--- src/rtl/gates_debounce_pkg.sv ---
// rtl/gates_debounce_pkg.sv - shared states, counter sizing and parameter limits for the input debouncer
// Optional status counter macro: GATES_DEBOUNCE_STATUS_EN.
package gates_debounce_pkg;

  localparam int MIN_DEBOUNCE_CYCLES = 2;
  localparam int MIN_SYNC_STAGES     = 2;

  typedef enum logic [1:0] {
    S_LO      = 2'b00,
    S_WAIT_HI = 2'b01,
    S_HI      = 2'b10,
    S_WAIT_LO = 2'b11
  } deb_state_e;

  function automatic int cnt_width(input int cycles);
    return ($clog2(cycles) < 1) ? 1 : $clog2(cycles);
  endfunction

endpackage

--- src/rtl/gates_input_debouncer_channel.sv ---
// rtl/gates_input_debouncer_channel.sv - one channel: synchroniser chain, qualification FSM and counter
// Optional status counter macro (used by the top only): GATES_DEBOUNCE_STATUS_EN.
module debounce_channel
  import gates_debounce_pkg::*;
#(
  parameter int DEBOUNCE_CYCLES = 1000,
  parameter int SYNC_STAGES     = 2
) (
  input  logic clk,
  input  logic rst,
  input  logic raw,
  output logic out,
  output logic rise,
  output logic fall,
  output logic glitch,
  output logic in_wait
);

  localparam int            CW       = cnt_width(DEBOUNCE_CYCLES);
  localparam logic [CW-1:0] CNT_LAST = CW'(DEBOUNCE_CYCLES - 1);

  if (DEBOUNCE_CYCLES < MIN_DEBOUNCE_CYCLES || SYNC_STAGES < MIN_SYNC_STAGES) begin : g_bad_params
    $error("debounce_channel: DEBOUNCE_CYCLES and SYNC_STAGES must both be at least 2");
  end

  logic [SYNC_STAGES-1:0] sync_q, sync_d;
  logic                   s;
  deb_state_e             state_q, state_d;
  logic [CW-1:0]          cnt_q, cnt_d;
  logic                   rise_q, rise_d;
  logic                   fall_q, fall_d;

  assign sync_d = {sync_q[SYNC_STAGES-2:0], raw};
  assign s      = sync_q[SYNC_STAGES-1];

  always_comb begin
    state_d = state_q;
    cnt_d   = cnt_q;
    rise_d  = 1'b0;
    fall_d  = 1'b0;
    glitch  = 1'b0;
    case (state_q)
      S_LO: begin
        if (s) begin
          state_d = S_WAIT_HI;
          cnt_d   = CW'(1);
        end
      end
      S_WAIT_HI: begin
        if (!s) begin
          state_d = S_LO;
          cnt_d   = '0;
          glitch  = 1'b1;
        end else if (cnt_q == CNT_LAST) begin
          state_d = S_HI;
          cnt_d   = '0;
          rise_d  = 1'b1;
        end else begin
          cnt_d = cnt_q + CW'(1);
        end
      end
      S_HI: begin
        if (!s) begin
          state_d = S_WAIT_LO;
          cnt_d   = CW'(1);
        end
      end
      S_WAIT_LO: begin
        if (s) begin
          state_d = S_HI;
          cnt_d   = '0;
          glitch  = 1'b1;
        end else if (cnt_q == CNT_LAST) begin
          state_d = S_LO;
          cnt_d   = '0;
          fall_d  = 1'b1;
        end else begin
          cnt_d = cnt_q + CW'(1);
        end
      end
      default: begin
        state_d = S_LO;
        cnt_d   = '0;
      end
    endcase
  end

  always_ff @(posedge clk or posedge rst) begin
    if (rst) begin
      sync_q  <= '0;
      state_q <= S_LO;
      cnt_q   <= '0;
      rise_q  <= 1'b0;
      fall_q  <= 1'b0;
    end else begin
      sync_q  <= sync_d;
      state_q <= state_d;
      cnt_q   <= cnt_d;
      rise_q  <= rise_d;
      fall_q  <= fall_d;
    end
  end

  // The level follows the state register directly, so it flips on the same edge as the pulse.
  assign out     = (state_q == S_HI) || (state_q == S_WAIT_LO);
  assign in_wait = (state_q == S_WAIT_HI) || (state_q == S_WAIT_LO);
  assign rise    = rise_q;
  assign fall    = fall_q;

endmodule

--- src/rtl/gates_input_debouncer.sv ---
// rtl/gates_input_debouncer.sv - two-channel switch debouncer feeding the logic-gate block
// GATES_DEBOUNCE_STATUS_EN adds the saturating glitch_cnt status output.
module gates_input_debouncer
  import gates_debounce_pkg::*;
#(
  parameter int DEBOUNCE_CYCLES = 1000,
  parameter int SYNC_STAGES     = 2
) (
  input  logic       clk,
  input  logic       rst,
  input  logic       sw_a_raw,
  input  logic       sw_b_raw,
  output logic       a,
  output logic       b,
  output logic       a_rise,
  output logic       a_fall,
  output logic       b_rise,
  output logic       b_fall,
  output logic       stable
`ifdef GATES_DEBOUNCE_STATUS_EN
  ,
  output logic [7:0] glitch_cnt
`endif
);

  logic glitch_a, glitch_b;
  logic wait_a, wait_b;

  debounce_channel #(
    .DEBOUNCE_CYCLES(DEBOUNCE_CYCLES),
    .SYNC_STAGES    (SYNC_STAGES)
  ) u_chan_a (
    .clk    (clk),
    .rst    (rst),
    .raw    (sw_a_raw),
    .out    (a),
    .rise   (a_rise),
    .fall   (a_fall),
    .glitch (glitch_a),
    .in_wait(wait_a)
  );

  debounce_channel #(
    .DEBOUNCE_CYCLES(DEBOUNCE_CYCLES),
    .SYNC_STAGES    (SYNC_STAGES)
  ) u_chan_b (
    .clk    (clk),
    .rst    (rst),
    .raw    (sw_b_raw),
    .out    (b),
    .rise   (b_rise),
    .fall   (b_fall),
    .glitch (glitch_b),
    .in_wait(wait_b)
  );

  assign stable = !wait_a && !wait_b;

`ifdef GATES_DEBOUNCE_STATUS_EN
  logic [7:0] glitch_cnt_q, glitch_cnt_d;
  logic [8:0] glitch_sum;

  // Both channels may abort together, so the step is 0, 1 or 2 before saturating.
  always_comb begin
    glitch_sum   = {1'b0, glitch_cnt_q} + 9'(glitch_a) + 9'(glitch_b);
    glitch_cnt_d = glitch_sum[8] ? 8'hFF : glitch_sum[7:0];
  end

  always_ff @(posedge clk or posedge rst) begin
    if (rst) begin
      glitch_cnt_q <= 8'h00;
    end else begin
      glitch_cnt_q <= glitch_cnt_d;
    end
  end

  assign glitch_cnt = glitch_cnt_q;
`else
  logic unused_glitch;
  assign unused_glitch = glitch_a ^ glitch_b;
`endif

endmodule

--- config.mk ---
export PLATFORM = asap7
export DESIGN_NAME = gates_input_debouncer
export DESIGN_NICKNAME = d
export VERILOG_FILES = /design/src/rtl/gates_debounce_pkg.sv /design/src/rtl/gates_input_debouncer_channel.sv /design/src/rtl/gates_input_debouncer.sv
export SDC_FILE = /design/constraint.sdc
export NUM_CORES = 1
export LEC_CHECK = 0
export BUFFER_PORTS_ARGS = -buffer_cell BUFx2_ASAP7_75t_R
export CORE_ASPECT_RATIO = 2
export CORE_MARGIN = 1.2
export CORE_UTILIZATION = 40
export CORNER = BC
export CTS_CLUSTER_SIZE = 25
export DETAILED_ROUTE_END_ITERATION = 10
export GPL_ROUTABILITY_DRIVEN = 0
export MAX_ROUTING_LAYER = M5
export PLACE_DENSITY = 0.61
export SLEW_MARGIN = 15
export SYNTH_ARGS = -nofsm -noshare
export SYNTH_HDL_FRONTEND = slang
export SYNTH_SLANG_ARGS = --single-unit
--- constraint.sdc ---
# times in ps, capacitances in fF
create_clock -name clk -period 250 [get_ports clk]
set_input_delay 50 -clock clk [delete_from_list [all_inputs] [get_ports clk]]
set_output_delay 50 -clock clk [all_outputs]
set_load 2 [all_outputs]
* After elaboration in Yosys (flattened, before gate mapping)
Index checks and enable logic that the tools add are counted.
** Storage, ports and cells
- Bits in registers :: 32
- Bits in latches :: 0
- Memory bits (writable) :: 0
- Memory bits (read-only) :: 0
- Input port bits :: 4
- Output and inout bits :: 7
- Word-level logic and storage cells :: 77
- Memories kept :: 0
** Cells by class
- Add/subtract/negate cells :: 2
- $mul :: 0
- Div/mod/pow operators :: 0
- Magnitude comparators :: 0
- Equality and inequality tests :: 16
- Shift operators :: 0
- Mux-type cells :: 36
- Bitwise operators :: 0
- Reduce and logical (&&, ||, !) cells :: 13
** Operator list (number)
- 2-to-1 mux 10 bit :: 10
- one-hot mux 10 bit (4 select lines) :: 2
- 2-to-1 mux 2 bit :: 12
- adder 10 x 1 -> 10 bit (second input constant) :: 2
- == test 10 bit (second input constant) :: 2
- one-hot mux 2 bit (4 select lines) :: 2
- 2-to-1 mux 1 bit :: 10
- == test 2 bit (second input constant) :: 4
- AND reduction 4 bit :: 2
- != test 3 x 1 -> 1 bit (second input constant) :: 2
- != test 3 bit (second input constant) :: 2
- == test 2 x 1 -> 1 bit (second input constant) :: 2
- zero test 2 bit :: 2
- logical OR 1 bit :: 4
- != test 2 x 1 -> 1 bit (second input constant) :: 2
- != test 2 bit (second input constant) :: 2
- AND reduction 2 bit :: 2
- zero test 1 bit :: 2
- logical AND 1 bit :: 1

* Logic depth before layout (Yosys ltp)
Gate-level depths: netlist of the first run.
- Depth after elaboration :: 4
- Depth in mapped cells :: 6
- Depth with buffers taken out :: 4

* Cells and area by module
From an unflattened synthesis of the first run, not the netlist that was laid out.
** Unflattened totals
- Cells, all modules :: 145
- Area total of the unflattened synthesis :: 22.759 sq um
** Modules (own cells, without submodules)
- debounce_channel (u_chan_a) :: instances 1, cells each 72, area each 11.372 sq um, sequential area each 6.065 sq um
- debounce_channel (u_chan_b) :: instances 1, cells each 72, area each 11.241 sq um, sequential area each 6.065 sq um
- gates_input_debouncer :: instances 1, cells each 1, area each 0.146 sq um, sequential area each 0.000 sq um

* Least setup slack after synthesis of the first run
No wires, ideal clock.
- Path kind :: register to register
- Start :: reg u_chan_a.cnt_q[6]
- End :: reg u_chan_a.cnt_q[7]
- Library setup time :: 5.9 ps
- Data arrival time :: 175.6 ps
- Required time :: 244.1 ps
- Slack :: 68.4 ps
- Cell stages (with the launch flop) :: 5
- Buffers on the path :: 0
- Clock period less this slack :: 181.6 ps
- Path through :: DFFASRHQNx1 -> OR4x1 -> OR5x1 -> OA22x2 -> OA211x2
** Between the ends
- Longest elaborated chain between the ends :: 4
- Elaborated cells on any way between the ends :: 6
- Classes of those cells :: add/sub: 1; eq/ne: 1; mux: 4
** RTL lines
- start: declaration :: line gates_input_debouncer_channel.sv:29 : logic [CW-1:0] cnt_q, cnt_d;
- start signal: assignment :: line gates_input_debouncer_channel.sv:98 : cnt_q <= cnt_d;
- adder 10 x 1 -> 10 bit or == test 10 bit (tied branches)
- 2-to-1 mux 10 bit * :: line gates_input_debouncer_channel.sv:54, gates_input_debouncer_channel.sv:73
- 2-to-1 mux 10 bit (on tied branches) :: line gates_input_debouncer_channel.sv:69, gates_input_debouncer_channel.sv:50
- one-hot mux 10 bit (4 select lines) * :: line gates_input_debouncer_channel.sv:42 : case (state_q)
Mark *: on every way between the ends. The rest lies on a longest branch, timed or not.
A chain may end at the register's enable or synchronous reset.

* Final worst setup path of the first run
- Start :: reg u_chan_a.state_q[0]
- End :: out stable
** Between the ends
- Longest elaborated chain between the ends :: 4
- Elaborated cells on any way between the ends :: 5
- Classes of those cells :: eq/ne: 2; reduce/logical: 3
** RTL lines
- start: declaration :: line gates_input_debouncer_channel.sv:28 : deb_state_e state_q, state_d;
- start signal: assignment :: line gates_input_debouncer_channel.sv:97 : state_q <= state_d;
- == test 2 x 1 -> 1 bit or == test 2 bit (tied branches) :: line gates_input_debouncer_channel.sv:106 : assign in_wait = (state_q == S_WAIT_HI) || (state_q == S_WAIT_LO);
- logical OR 1 bit * :: line gates_input_debouncer_channel.sv:106
- zero test 1 bit * :: line gates_input_debouncer.sv:57 : assign stable = !wait_a && !wait_b;
- logical AND 1 bit * :: line gates_input_debouncer.sv:57
- end: declaration :: line gates_input_debouncer.sv:19 : output logic stable
Marked as above.

==> results.tsv, run 1 <==
metric	value	unit
leakage	11.1	nW
drv_cap	0	
clock-sinks	32	
status	complete, no violations	
port_buffers	10	
r2r_slack	52	ps
num_antenna_cells	0	
layout_common_cells	32 x DFFASRHQNx1, 32 x TIEHIx1, 18 x INVx1	
synth_xor_area_share	4.27	%
ys_top_cells_by_area	DFFASRHQNx1 54%, OAI21x1 6.2%, AND3x1 3.9%, OR3x1 3.9%, XNOR2x2 3.6%	
syn_area	22.5	µm²
yosysTopAreaCellShare	53.9	%
syn_inst	143	
synth_area_per_cell	0.158	µm²
drc	0	
hold_path.class	input port to register	
vias	1441	
placementRows	38	
grt_setup_unrepaired	false	
grt_max_degree	33	
fin_nets	192	
root_buffer	BUFx2	
tritoncts.num_buffers	5	
hold_viol	0	
startpoint	u_chan_a.state_q[0]	
drtPass1Iterations	4	
cts_hold_buf	0	
ctsResizeCount	0	
ir_worst_vdd	4.69	mV
vias_per_cell	5.46	
yosys.area.top_type	DFFASRHQNx1	
drtIter0Drc	48	
insertion_delay	38	ps
grt_remaining_overflow	0	
grt.total_usage	6.55	%
crit_type	register to primary output	
floorplan.die_area	100	µm²
ant_nets	0	
worst_slew_pin_slew	78.1	ps
setup_slack	51.8	ps
fin_crit_sh	79.3	%
cp.arrival	148	ps
cts_post_setup_buffers_inserted	0	
p_per_area	10900	nW/µm²
synth_seq_cells	32	
wl	368	µm
utilization	50.7	%
syn2layout_area_growth	21.0	%
synthDistinctLibCells	22	
synth-compound-area-share	16.1	%
reg2reg_depth	4	
detail_route.wl_per_cell	1.39	µm
layout-drive-gt1-share	25.5	%
ys_seq_area_share	53.9	%
fmax	5050	MHz
critPathRequiredTime	200	ps
finClkSkew	3.74	ps
initial_utilization	41.9	%
drv_slew	0	
io_pins	11	
place_ws	58.3	ps
yosys.area_share.adder	0	%
r2r_start	u_chan_b.cnt_q[0]	
maxSlewHeadroom	75.6	%
ys_warn_count	1	
setup_tns	0	ps
cts_tree	built	
critPathLaunchType	register	
cts.path.max_buffers	2	
die_y	13.0	µm
first_global_vias	1387	
die_w	7.71	µm
setup_violations	0	
critPathCaptureType	primary output	
cts.clk_slew.worst_paths	20	ps
core_area	53.7	µm²
crit_path_max_fanout	10	
htreeDepth	2	
post-route-min-period	198	ps
synthSimpleGateAreaFrac	20.5	%
dpl.hpwl	272	µm
worstSetupEndpoint	stable	
rr_endpoint	u_chan_b.cnt_q[7]	
grt_pass1_wl	636	µm
synth_comb_area_leader	simple AND/OR/NAND/NOR gates	
[critical path: stages, from the launching register on]
cell and delay (ps):
DFFASRHQNx1 67, AND2x2 27, BUFx2 15
[through the flow]
stage               total power [mW]  hold WS [ps]  instances  area (µm²)
detailed placement             0.176          31.8        257        26.6
floorplan                      0.174          30.8        174        23.9
global route                   0.309          6.03        264        27.3
finish                         0.298          9.61        264        27.3
global placement               0.176          31.2        257        26.6
CTS                            0.300          8.32        264        27.3
[cell type report]
cell class	count	area [µm²]
repair buffers	11	0.816
inverters	18	0.787
tie cells	32	1.40
fillers	281	26.5
multi-input cells	88	9.20
clock buffers	7	0.714
flip-flops and latches	32	12.1
well taps	76	2.22
[cells in the mapped netlist]
| library cell | n |
|---|---|
| AND2x2 | 7 |
| AND3x1 | 10 |
| AO211x2 | 1 |
| AO21x1 | 4 |
| AO32x1 | 2 |
| BUFx2 | 3 |
| BUFx6f | 1 |
| DFFASRHQNx1 | 32 |
| INVx1 | 18 |
| NAND2x1 | 5 |
| NOR2x1 | 7 |
| OA211x2 | 6 |
| OA21x2 | 4 |
| OA22x2 | 2 |
| OAI21x1 | 12 |
| OR2x2 | 4 |
| OR3x1 | 10 |
| OR4x1 | 5 |
| OR5x1 | 3 |
| TIEHIx1 | 1 |
| XNOR2x2 | 5 |
| XOR2x2 | 1 |
[metal layers]
metal	wire length, µm	track usage, %
M5	14	2.43
M2	115	8.69
M6	0	-
M3	219	11.4
M4	18	1.71
M7	0	-
[registers in the layout, summed over array words and instances (netlist names)]
name and flops:
u_chan_a.fall 1, u_chan_a.state_q 2, u_chan_b.state_q 2, u_chan_b.sync_q 2
u_chan_a.sync_q 2, u_chan_a.rise 1, u_chan_b.rise 1, u_chan_b.fall 1
u_chan_b.cnt_q 10, u_chan_a.cnt_q 10
[worst min-delay path by stage]
stage,start,end,slack (ps),cells after the start
2_1_floorplan,u_chan_a.sync_q[0],u_chan_a.sync_q[1],31,1
3_3_place_gp,u_chan_b.sync_q[0],u_chan_b.sync_q[1],31,1
3_5_place_dp,u_chan_b.sync_q[0],u_chan_b.sync_q[1],32,1
4_1_cts,sw_b_raw,u_chan_b.sync_q[0],8,1
5_1_grt,sw_b_raw,u_chan_b.sync_q[0],6,1
6_report,sw_a_raw,u_chan_a.sync_q[0],10,1
[power by group]
group / total [mW] / internal (mW) / switching [mW]
registers: 0.137 / 0.127 / 0.0107
clock network: 0.125 / 0.0627 / 0.0628
logic: 0.0352 / 0.0163 / 0.0189
[cells by family (layout without fill, tap and decap cells)]
logic type,Yosys count,after routing
compound gates,31,31
simple gates,51,51
flops,32,32
other cells,1,32
xor+xnor,6,6
buf+inv,22,36
Power figures use the tool's default switching activity.
==> run 2, diff against run 1 <==
- ABC_AREA: not set -> 1
- PLACE_DENSITY: 0.61 -> 0.62
- clock period: 250 -> 170 ps (I/O delays scaled with it)
==> run 2 against run 1 <==
Final cell count increased by 32%. Non-clock buffer count increased by 25. First-iteration DRC count decreased by 33%. Hold slack got worse by 6.7 ps. Power increased by 70%. Global-route usage increased by 0.37 points. Via count increased by 20%. Largest power group is now the clock network. Synthesized cell count increased by 33%. Highest routed layer unchanged. Die area increased by 20%.
==> results.tsv, run 2 <==
metric	value	unit
status	complete, no violations	
port_buffers	10	
drtIter0Drc	32	
fin_crit_sh	97.3	%
placementRows	43	
synth_area_per_cell	0.150	µm²
yosys.area_share.adder	0	%
num_antenna_cells	0	
maxSlewHeadroom	77.2	%
hold_viol	0	
insertion_delay	41	ps
synth_seq_cells	32	
dpl.hpwl	378	µm
critPathRequiredTime	136	ps
hold_path.class	input port to register	
clock-sinks	32	
layout_common_cells	32 x DFFASRHQNx1, 32 x TIEHIx1, 27 x INVx1	
layout-drive-gt1-share	34.0	%
cp_slowest_stage_delay	44	ps
setup_tns	0	ps
grt_remaining_overflow	0	
synth-compound-area-share	14.0	%
vias_per_cell	4.95	
synth_comb_area_leader	simple AND/OR/NAND/NOR gates	
synth_most_common_cell	DFFASRHQNx1	
fmax	6050	MHz
yosysTopAreaCellShare	42.5	%
critPathCaptureType	primary output	
finClkSkew	1.97	ps
post-route-min-period	165	ps
synthArstFlopShare	100	%
ys_top_cells_by_area	DFFASRHQNx1 42%, NAND2x1 6.1%, NOR2x1 5.5%, NAND2x2 5.1%, NOR2x2 5.1%	
ys_warn_count	1	
cts.clk_slew.worst_paths	15	ps
detail_route.wl_per_cell	1.36	µm
initial_utilization	41.8	%
p_per_area	14100	nW/µm²
setup_violations	0	
drv_cap	0	
core_area	68.3	µm²
crit_type	register to primary output	
syn2layout_area_growth	26.0	%
grt.total_usage	6.92	%
wl	473	µm
fin_cells	348	
grt_setup_unrepaired	false	
io_pins	11	
synthDistinctLibCells	26	
htreeDepth	2	
synthSimpleGateAreaFrac	31.3	%
ant_nets	0	
crit_chain	BUFx3 -> AND2x2 -> BUFx2	
fin_nets	265	
vias	1722	
drc	0	
drtPass1Iterations	2	
yosys.area.top_type	DFFASRHQNx1	
critPathLaunchType	register	
cts_tree	built	
ir_worst_vdd	12.7	mV
cts.path.max_buffers	2	
crit_path_max_fanout	2	
syn_inst	190	
tritoncts.num_buffers	5	
grt_pass1_wl	783	µm
root_buffer	BUFx4	
place_inst	333	
die_w	8.38	µm
synth_common_cells	32 x DFFASRHQNx1, 27 x INVx1, 20 x NAND2x1	
leakage	17.6	nW
synth_xor_area_share	6.23	%
ys_dominant_reg_cell	DFFASRHQNx1	
die_y	14.4	µm
ys_seq_area_share	42.5	%
syn_area	28.6	µm²
drv_slew	0	
cp.arrival	131	ps
largestRegisters	u_chan_a.cnt_q x10, u_chan_b.cnt_q x10	
worst_slew_pin_slew	73.0	ps
grt_max_degree	33	
first_global_vias	1744	
cp_slowest_cell	DFFASRHQNx1	
floorplan.die_area	120	µm²
[run 2: changes by cell type after synthesis, sizes merged, moves of 5 or more]
cell	previous run	this run
NOR2	7	28
NAND3	0	6
NAND2	5	30
XOR2	1	6
OR3	10	0
OAI22	0	7
INV	18	29
AND3	10	2
OA211	6	0
AOI21	0	7
[run 2: cells by family after synthesis]
kind of cell,count (synthesis)
compound gates,34
xor+xnor,11
buf+inv,32
flops,32
other cells,1
simple gates,80
[run 2: worst paths after layout]
check / startpoint / to / slack [ps] / cells past startpoint
worst max-delay path: u_chan_a.state_q[0] / stable / 5 / 3
worst min-delay path: sw_b_raw / u_chan_b.sync_q[0] / 3 / 2
worst max register to register: u_chan_a.cnt_q[3] / u_chan_a.cnt_q[9] / 7 / 6
worst min register to register: u_chan_a.sync_q[0] / u_chan_a.sync_q[1] / 31 / 1
max in group asynchronous: rst / u_chan_a.cnt_q[5] / 136 / 3
min in group asynchronous: rst / u_chan_b.rise / 18 / 3
[run 2: layout make-up]
type | instances | area [µm²]
inverters | 29 | 1.30
flip-flops and latches | 32 | 12.1
tie cells | 32 | 1.40
multi-input cells | 125 | 14.8
well taps | 86 | 2.51
fillers | 356 | 32.4
clock buffers | 7 | 0.816
repair buffers | 36 | 2.97
clock inverters | 1 | 0.0729
[run 2: metrics by stage]
step	hold slack [ps]	power, mW	instance area (µm²)	setup WS [ps]	util, %
2_1_floorplan	24.0	0.266	29.9	7.22	-
3_3_place_gp	31.4	0.284	34.5	4.40	50.4
3_5_place_dp	32.1	0.284	34.5	3.68	50.4
4_1_cts	1.50	0.509	35.7	0.563	52.2
5_1_grt	1.04	0.521	36.0	0.348	52.7
6_report	2.91	0.506	36.0	4.65	52.7
[run 2: worst max-delay path: cells and delay by family (launching register included)]
kind,cells,cell delay [ps]
flip-flops,1,44
buffers and inverters,2,32
AND/OR/NAND/NOR,1,14
[run 2: power breakdown]
group | switching (mW) | total, mW | internal (mW)
Combinational | 0.0511 | 0.0871 | 0.0360
Sequential | 0.00973 | 0.196 | 0.186
Clock | 0.103 | 0.223 | 0.120
[run 2: per-layer routing]
layer  routed length (µm)  global-route usage (%)
M5                     15                    2.17
M7                      0                       -
M2                    137                    8.16
M6                      0                       -
M3                    303                    13.3
M4                     16                    1.44
[run 2: timing repair]
item / CTS / global route
setup endpoints to repair: 2 / 9
setup buffers: 2 / 3
gates resized for setup: 0 / 1
endpoints found under the hold margin: 2 / 0
hold buffers: 2 / 0
==> run 3, diff against run 2 <==
- CORE_UTILIZATION: 40 -> 23
- HOLD_SLACK_MARGIN: not set -> 10.0
- PLACE_DENSITY: 0.62 -> 0.43
==> run 3 against run 2 <==
Clock skew up 0.45 ps. Final cell count up 8.9%. Clock power up 3%. Combinational power up 2%. Die area up 55%. Fmax up 0.34%. Sequential power about the same. Count of clock-buffer cells in the layout unchanged. Largest power group unchanged. Highest routed layer unchanged.
==> results.tsv, run 3 (same netlist as run 2, synthesis figures left out) <==
metric	value	unit
setup_slack	5.20	ps
p_clk_share	44.7	%
initial_utilization	23.7	%
finClkSkew	2.42	ps
num_antenna_cells	0	
hold_path.class	input port to register	
drv_cap	0	
layout_common_cells	32 x DFFASRHQNx1, 32 x TIEHIx1, 27 x INVx1	
drv_slew	0	
p_seq_share	38.0	%
ir_worst_vdd	3.99	mV
switching_power	164	µW
status	complete, no violations	
grt_pass1_wl	839	µm
die_y	18.2	µm
leakage	17.9	nW
placementRows	57	
post-route-min-period	165	ps
critPathCaptureType	register	
crit_type	register to register	
clock-sinks	32	
core_area	121	µm²
floorplan.die_area	187	µm²
grt_max_degree	33	
die_w	10.3	µm
first_global_vias	1747	
critPathRequiredTime	199	ps
grt.total_usage	4.76	%
power.internal	349	µW
r2r_start	u_chan_a.cnt_q[3]	
vias_per_cell	4.65	
vias	1763	
drc	0	
htreeDepth	2	
fmax	6070	MHz
crit_path_max_fanout	4	
root_buffer	BUFx4	
dpl.hpwl	413	µm
startpoint	u_chan_a.cnt_q[3]	
maxSlewHeadroom	76.4	%
layout-drive-gt1-share	34.3	%
drtIter0Drc	10	
place_ws	8.43	ps
syn2layout_area_growth	29.9	%
fin_crit_sh	96.9	%
setup_violations	0	
cts_tree	built	
utilization	30.8	%
cts.clk_slew.worst_paths	16	ps
fin_nets	268	
fin_hold_ws	14.1	ps
hold_viol	0	
cts.path.max_buffers	2	
p_sw_share	32.0	%
ant_nets	0	
worst_slew_pin_slew	75.6	ps
drtPass1Iterations	3	
grt_remaining_overflow	0	
io_pins	11	
cp.arrival	193	ps
tritoncts.num_buffers	5	
detail_route.wl_per_cell	1.36	µm
worstHoldStart	sw_a_raw	
p_per_area	13800	nW/µm²
insertion_delay	41	ps
critPathLaunchType	register	
port_buffers	10	
pwr-share-comb	17.3	%
largestRegisters	u_chan_a.cnt_q x10, u_chan_b.cnt_q x10	
wl	517	µm
## run 3: cell count changes in the layout (fill, tap and decap cells not counted)
cell     before  now
AND2x2        4    3
BUFx12        1    0
BUFx8         0    2
NAND2x1      19   20
NAND2x2      11   10
BUFx3        24   26
AND2x4        0    1
## run 3: stage by stage
stage	cell area (µm²)	power (mW)	cells	TNS, ps
after floorplan	29.9	0.266	221	0
after global placement	35.4	0.285	362	0
after detailed placement	35.4	0.285	362	0
after CTS	36.9	0.520	377	0
after global routing	37.1	0.532	379	-0.166
final	37.1	0.513	379	0
## run 3: final timing paths
kind	endpoint	slack, ps	cells past startpoint
worst max-delay path	u_chan_a.cnt_q[9]	5	6
worst min-delay path	u_chan_a.sync_q[0]	14	3
max in group asynchronous	u_chan_b.cnt_q[2]	135	3
min in group asynchronous	u_chan_a.state_q[1]	17	3
worst min register to register	u_chan_a.sync_q[1]	31	1
worst max register to register	u_chan_a.cnt_q[9]	5	6
## run 3: area by class of cell
type                       count  area (µm²)
multi-input combinational    125        14.8
clock inverter                 1      0.0729
sequential                    32        12.1
inverter                      29        1.30
clock buffer                   7       0.860
fill                         611        83.4
tap                          114        3.32
tie                           32        1.40
timing repair buffer          39        3.22
## run 3: layer usage
metal,vias up,share of wire [%],track usage [%],routed length [µm]
M1,713,-,-,-
M2,1001,29,5.31,150
M3,36,64,9.38,330
M4,13,2.7,0.910,14
M5,0,4.3,1.89,22
M6,0,0,-,0
M7,-,0,-,0
## run 3: power groups by stage
stage / Sequential (mW) / Combinational (mW) / Clock, mW
final: 0.195 / 0.0890 / 0.229
after global routing: 0.195 / 0.0934 / 0.243
after CTS: 0.195 / 0.0890 / 0.236
after detailed placement: 0.200 / 0.0846 / 0
after global placement: 0.200 / 0.0849 / 0
after floorplan: 0.203 / 0.0623 / 0
## run 3: what timing repair did
| item | in CTS | in global routing |
|---|---|---|
| endpoints found under the hold margin | 2 | 0 |
| gates resized for setup | 2 | 0 |
| setup endpoints to repair | 2 | 2 |
| setup buffers | 3 | 2 |
| cloned | 0 | 0 |
| hold buffers | 4 | 0 |
## run 3: worst max-delay path, stage by stage, from the launching register on
cell,delay [ps]
DFFASRHQNx1,61
NOR2x2,18
NAND2x2,15
NOR2x2,16
NAND2x1,13
OA21x2,21
NOR2x2,7
